==> src/rtl/posit_arith_pkg.sv <==
// Shared posit arithmetic definitions: default significand width, multiplier FSM states and
// count-width helper used by the sequential multiplier and divider.
package posit_arith_pkg;

  localparam int SIG_WIDTH = 25;

  typedef enum logic {
    IDLE = 1'b0,
    RUN  = 1'b1
  } mult_state_t;

  function automatic int cnt_width(input int w);
    return $clog2(w + 1);
  endfunction

endpackage

==> src/rtl/seq_multiplier.sv <==
// Iterative unsigned shift-add multiplier, one multiplier bit per clock; done pulses width cycles
// after the accepting edge, starts are ignored while busy. Optional MULT_ZERO_BYPASS_EN finishes zero operands in 1 cycle.
module seq_multiplier
  import posit_arith_pkg::*;
#(
  parameter int width = SIG_WIDTH
) (
  input  logic               clk,
  input  logic               reset,
  input  logic               start,
  input  logic [width-1:0]   a,
  input  logic [width-1:0]   b,
  output logic [2*width-1:0] p,
  output logic               busy,
  output logic               done
);

  localparam int CW = cnt_width(width);

  mult_state_t      state, state_next;
  logic [width-1:0] acc, mcand, mplier;
  logic [width-1:0] acc_next, mplier_next;
  logic [width:0]   sum;
  logic [CW-1:0]    count;
  logic             accept, finish, zero_op;

  // One iteration: conditional add with carry, then shift {sum,mplier} right by one.
  always_comb begin
    sum         = {1'b0, acc} + (mplier[0] ? {1'b0, mcand} : '0);
    acc_next    = sum[width:1];
    mplier_next = {sum[0], mplier[width-1:1]};
  end

  always_comb begin
    state_next = state;
    accept     = 1'b0;
    finish     = 1'b0;
    zero_op    = 1'b0;
    case (state)
      IDLE: begin
        if (start) begin
          accept = 1'b1;
`ifdef MULT_ZERO_BYPASS_EN
          zero_op = (a == '0) || (b == '0);
`endif
          if (!zero_op) state_next = RUN;
        end
      end
      RUN: begin
        if (count == CW'(width - 1)) begin
          finish     = 1'b1;
          state_next = IDLE;
        end
      end
      default: state_next = IDLE;
    endcase
  end

  always_ff @(posedge clk) begin
    if (reset) begin
      state  <= IDLE;
      p      <= '0;
      busy   <= 1'b0;
      done   <= 1'b0;
      acc    <= '0;
      mcand  <= '0;
      mplier <= '0;
      count  <= '0;
    end else begin
      state <= state_next;
      done  <= 1'b0;
      if (accept) begin
        if (zero_op) begin
          p    <= '0;
          done <= 1'b1;
        end else begin
          mcand  <= a;
          mplier <= b;
          acc    <= '0;
          count  <= '0;
          busy   <= 1'b1;
        end
      end
      if (state == RUN) begin
        acc    <= acc_next;
        mplier <= mplier_next;
        count  <= count + CW'(1);
        if (finish) begin
          p    <= {acc_next, mplier_next};
          busy <= 1'b0;
          done <= 1'b1;
        end
      end
    end
  end

endmodule
==> config.mk <==
export PLATFORM = ihp-sg13g2
export DESIGN_NAME = seq_multiplier
export DESIGN_NICKNAME = d
export VERILOG_FILES = /design/src/rtl/posit_arith_pkg.sv /design/src/rtl/seq_multiplier.sv
export SDC_FILE = /design/constraint.sdc
export NUM_CORES = 1
export LEC_CHECK = 0
export BUFFER_PORTS_ARGS = -buffer_cell sg13g2_buf_2
export CAP_MARGIN = 10
export CORE_MARGIN = 24
export CORE_UTILIZATION = 59
export DETAILED_ROUTE_END_ITERATION = 12
export PLACE_DENSITY_LB_ADDON = 0.05
export SLEW_MARGIN = 10
export SYNTH_ARGS = -nofsm -noshare
export SYNTH_HDL_FRONTEND = slang
export SYNTH_SLANG_ARGS = --single-unit
==> constraint.sdc <==
create_clock -name clk -period 2.8 [get_ports clk]
set_input_delay 0.84 -clock clk [delete_from_list [all_inputs] [get_ports clk]]
set_output_delay 0.84 -clock clk [all_outputs]
set_load 0.01 [all_outputs]
==> impl_metrics.toml, run 1 <==
[setup_path]
cp.required_ns = 3.04
slowest_delay_ns = 0.28
cp_max_fo = 8
arrival_ns = 2.68
critical-path-top-delay-family = "simple AND/OR/NAND/NOR gates"
slowest_stage = "o21ai_1"
worstPathCellList = "buf_1 -> buf_1 -> nand4_1 -> nand3_1 -> nand3b_1 -> o21ai_1 -> a221oi_1 -> nor4_1 -> nor4_2 -> o21ai_1 -> or4_1 -> and4_1"
path_class = "flop to flop"
worst_setup_path_end_kind = "flop"
startpoint_type = "flop"
cp.buffers_inverters = 2

[logic_synthesis]
ys_seq_area_share_pct = 44.14
syn_area_mm2 = 0.01476
synth_commonest_cells = "nand2_1, dfrbpq_1, a21oi_1, nor2_1, buf_1"
yosys.cell_count.top_type = "nand2_1"
yosys-top-cells-area = "dfrbpq_1, nand2_1, a21oi_1"
syn_avg_cell_area_um2 = 14.26
ys_types = 36
syn_inst = 1035
ys_ff_latch = 133
synth_top_area_share_pct = 44.14
yosys.area.top_type = "dfrbpq_1"
synth_ff_type = "dfrbpq_1"
yosysWarnings = 1

[layout]
area_growth_pct = 22.02
n_fill_cell = 1182
n_antenna_cell = 0
nets = 1369
final_layout_size_suffix_gt1_share_pct = 12.13

[routing]
ant_nets = 0
routedWlPerCell_um = 23.25
routed_via_density = 5.859
drc_errors = 0
num_vias = 7728
drtIter0Drc = 413
dr.pass1.iters = 4
wirelength_um = 30670

[clocking]
ctsResizeCount = 0
cts_max_path_buffers = 3
cts_hold_buf = 0
clkTransAtPathRegs_ns = 0.02
cts_root_buf = "buf_8"
postCtsSetupRepairBufs = 0
clk-insertion-delay-late_ns = 0.37
cts_buffers = 49
htree_levels = 5
clock-sinks = 133
cts_tree = "done"

[die]
ios = 105
taps = 0
die_h_um = 206.2
start_util_pct = 60.31
rows = 41
fp.dieW_um = 206.2
core-area_mm2 = 0.02447
die-area_mm2 = 0.04251

[global_route]
grt_max_degree = 17
grt_use_total_pct = 9.764
grt_pass1_vias = 7730
grt_pass1_wl_um = 49260
antenna_found_initial = 0
grt_overflow = 0

[placement]
place_congestion = 0.5325
port_buffers = 104
dp_hpwl_um = 23800

[timing]
drv_fanout = 1
clock_skew_ns = 0.006574
worst_pin_slew_ns = 0.4670
rsz0062_at_grt = "no"
setup_tns_ns = 0
period_share_pct = 87.13
hold_viol_final = 0
maxSlewHeadroom_pct = 81.37
drv_slew = 0
min_period_ns = 2.440
finalSetupViolations = 0
fmax_mhz = 409.9
hold_slack_ns = 0.2965

[outcome]
status = "finished with violations"
violations = "max-fanout violations"

[power_and_ir_drop]
p_per_area_mw_per_mm2 = 294.0
power.leakage_nw = 500.1
vdd_drop_max_uv = 5258

[worst_hold_path]
hold_class = "flop to flop"

[run]
cap_violations = 0
per-stage QoR:
stage | instances | total power, mW | util (%) | setup slack (ns) | area, µm²
finish | 1319 | 5.294 | 73.59 | 0.3605 | 18010
global route | 1319 | 5.447 | 73.59 | 0.1690 | 18010
CTS | 1319 | 5.316 | 73.59 | 0.4007 | 18010
detailed placement | 1265 | 2.919 | 67.33 | 0.4230 | 16480
global placement | 1265 | 2.913 | 67.33 | 0.5220 | 16480
floorplan | 1167 | 2.842 | - | 0.7946 | 15720
worst register-to-register path, delay by kind of cell (launching register included):
kind / cells / stage delay, ns
AO/OA/AOI/OAI: 3 / 0.71
buffers and inverters: 2 / 0.37
flip-flops: 1 / 0.23
AND/OR/NAND/NOR: 7 / 1.00
metal layers:
metal / vias up / GRT usage, % / wire (µm)
Metal2: 3490 / 25.01 / 16300
Metal5: - / 0 / 50
Metal4: 4 / 0.1357 / 1161
Metal1: 4037 / - / -
Metal3: 197 / 15.01 / 13150
cell families after synthesis:
group	after synthesis	synth area share, %
mux	26	3.196
compound gates	243	15.96
other cells	1	0.04917
xor+xnor	43	4.229
simple gates	455	25.29
buf+inv	134	7.130
flops	133	44.14
path summary, 6_finish.rpt:
check | start | end | slack (ns) | cells past startpoint
max reg2reg | mplier[0]$_SDFFE_PP0P_ | p[44]$_SDFFE_PP0P_ | 0.36 | 12
max | mplier[0]$_SDFFE_PP0P_ | p[44]$_SDFFE_PP0P_ | 0.36 | 12
min | p[9]$_SDFFE_PP0P_ | p[9]$_SDFFE_PP0P_ | 0.30 | 2
min reg2reg | p[9]$_SDFFE_PP0P_ | p[9]$_SDFFE_PP0P_ | 0.30 | 2
area by class of cell:
class | count | area, µm² | area share (%)
Clock buffer | 49 | 1504 | 8.352
Clock inverter | 5 | 27.22 | 0.1511
Inverter | 34 | 186.9 | 1.038
Multi-Input combinational cell | 767 | 7185 | 39.90
Sequential cell | 133 | 6516 | 36.18
Tie cell | 133 | 965.3 | 5.360
Timing Repair Buffer | 198 | 1626 | 9.027
cell usage in the layout, fill, tap and decap left out, types with 7 or more instances in the layout:
cell      count
buf_16       16
buf_8        33
mux2_1       26
inv_1        38
o21ai_1      67
a221oi_1     15
nand3_1      35
dfrbpq_1    133
a21oi_1     132
nor2b_1      11
nor3_1       44
and2_1       19
a22oi_1      20
a21o_1        8
tiehi       133
nand4_1       7
xnor2_1      31
nand2_1     206
nor2_1       87
xor2_1       12
buf_2       104
nand2b_1     14
buf_1        94
registers in the layout, indices dropped and copies added (netlist names):
| signal | cells |
|---|---|
| busy | 1 |
| p | 50 |
| acc | 25 |
| done | 1 |
| count | 5 |
| state | 1 |
| mcand | 25 |
| mplier | 25 |
power breakdown:
| group | internal (mW) | switching [mW] |
|---|---|---|
| combinational | 0.0888 | 0.151 |
| sequential | 2.63 | 0.0322 |
| clock | 1.70 | 0.694 |
Power figures use the tool's default switching activity.
==> inputs of run 2 (changes only) <==
--- a/config.mk
+++ b/config.mk
@@ -8,7 +8,7 @@
 export BUFFER_PORTS_ARGS = -buffer_cell sg13g2_buf_2
 export CAP_MARGIN = 10
 export CORE_MARGIN = 24
-export CORE_UTILIZATION = 59
+export CORE_UTILIZATION = 50
 export DETAILED_ROUTE_END_ITERATION = 12
 export PLACE_DENSITY_LB_ADDON = 0.05
 export SLEW_MARGIN = 10
==> impl_metrics.toml, run 2 (synthesized netlist as in run 1, its figures left out) <==
[die]
rows = 44
core-area_mm2 = 0.02850
taps = 0
ios = 105
fp.dieW_um = 219.8
die_h_um = 219.8
die-area_mm2 = 0.04832
start_util_pct = 51.79

[clocking]
ctsResizeCount = 0
postCtsSetupRepairBufs = 0
cts_tree = "done"
cts_max_path_buffers = 3
clock-sinks = 133
cts_hold_buf = 0
clk-insertion-delay-late_ns = 0.37
htree_levels = 5
cts_root_buf = "buf_8"
clkTransAtPathRegs_ns = 0.03
cts_buffers = 49

[run]
cap_violations = 0

[setup_path]
path_class = "flop to flop"
reg2reg_setup_slack_ns = 0.34
r2r_end = "p[49]$_SDFFE_PP0P_"
r2r_start = "mplier[0]$_SDFFE_PP0P_"
cp_max_fo = 8
startpoint_type = "flop"
worst_setup_path_end_kind = "flop"
cp.required_ns = 3.05
reg2reg_depth = 11
arrival_ns = 2.71

[routing]
routedWlPerCell_um = 23.39
wirelength_um = 30710
drtIter0Drc = 379
num_vias = 7531
drc_errors = 0
dr.pass1.iters = 4
ant_nets = 0
routed_via_density = 5.736

[layout]
mostFrequentLayoutCells = "nand2_1, dfrbpq_1, tiehi, a21oi_1, buf_2"
nets = 1363
postLayoutCoreUtil_pct = 63.04
final_common_cell = "nand2_1"
final_layout_size_suffix_gt1_share_pct = 12.26
largest_register_ffs = 50
area_growth_pct = 21.73
n_fill_cell = 1579
finish.instance_area_mm2 = 0.01797
n_antenna_cell = 0
regMostFlops = "p"
fin_cells = 1313

[placement]
port_buffers = 104
dp_hpwl_um = 23790
dp_cells = 1259
place_congestion = 0.5122
placed_area_mm2 = 0.01644

[worst_hold_path]
worstHoldStart = "p[2]$_SDFFE_PP0P_"
hold_depth = 2
hold_class = "flop to flop"
hold_path_end = "p[2]$_SDFFE_PP0P_"

[power_and_ir_drop]
vdd_drop_max_uv = 10440
p_per_area_mw_per_mm2 = 295.5
power.leakage_nw = 736.4

[global_route]
grt_max_degree = 17
grt_overflow = 0
antenna_found_initial = 0
grt_use_total_pct = 8.527
grt_pass1_wl_um = 48460
grt_pass1_vias = 7651

[timing]
drv_fanout = 1
period_share_pct = 87.95
clock_skew_ns = 0.009100
finalSetupViolations = 0
maxSlewHeadroom_pct = 77.69
worst_pin_slew_ns = 0.5595
hold_viol_final = 0
rsz0062_at_grt = "no"
min_period_ns = 2.463
fmax_mhz = 406.1
setup_tns_ns = 0
drv_slew = 0

[outcome]
violations = "max-fanout violations"
status = "finished with violations"
[run 2: cell count changes in the layout (fill, tap and decap cells not counted), sizes merged]
cell	delta
buf	-6
[run 2: per-layer routing]
layer | vias to the layer above | wire length [µm] | track usage [%]
Metal5 | - | 4 | 0
Metal4 | 2 | 1129 | 0.2008
Metal3 | 172 | 13740 | 13.70
Metal2 | 3348 | 15840 | 21.00
Metal1 | 4009 | - | -
[run 2: cell type report]
cell class	count	area, µm²	share of cell area [%]
clock buffer	49	1504	8.371
tie	133	965.3	5.372
clock inverter	5	27.22	0.1515
timing repair buffer	192	1584	8.816
multi-input combinational	767	7185	39.99
sequential	133	6516	36.26
inverter	34	186.9	1.040
[run 2: worst max path at each step]
stage	start	cells after the start	endpoint
after global routing	mplier[0]$_SDFFE_PP0P_	12	p[49]$_SDFFE_PP0P_
after global placement	mplier[0]$_SDFFE_PP0P_	12	acc[22]$_SDFFE_PP0P_
after floorplan	mcand[1]$_SDFFE_PP0P_	14	p[46]$_SDFFE_PP0P_
after CTS	mplier[0]$_SDFFE_PP0P_	12	p[49]$_SDFFE_PP0P_
final	mplier[0]$_SDFFE_PP0P_	11	p[49]$_SDFFE_PP0P_
after detailed placement	mplier[0]$_SDFFE_PP0P_	12	p[46]$_SDFFE_PP0P_
[run 2: worst max-delay path, stage by stage, from the launching register on]
cell	delay (ns)
dfrbpq_1	0.25
inv_1	0.18
or4_1	0.26
a21oi_2	0.12
a221oi_1	0.12
o21ai_1	0.30
a221oi_1	0.24
a221oi_1	0.35
a21o_1	0.21
o21ai_1	0.10
o21ai_1	0.10
and2_1	0.12
[run 2: through the flow]
stage | power (mW) | setup WS (ns) | hold slack, ns
after floorplan | 2.842 | 0.7946 | 0.2829
after global placement | 2.916 | 0.4362 | 0.2860
after detailed placement | 2.919 | 0.3573 | 0.2899
after CTS | 5.336 | 0.3586 | 0.2866
after global routing | 5.473 | 0.1350 | 0.2951
final | 5.310 | 0.3375 | 0.2929
[run 2: report_power, final]
group	internal, mW	switching [mW]
Sequential	2.63	0.0332
Clock	1.70	0.710
Combinational	0.0879	0.149
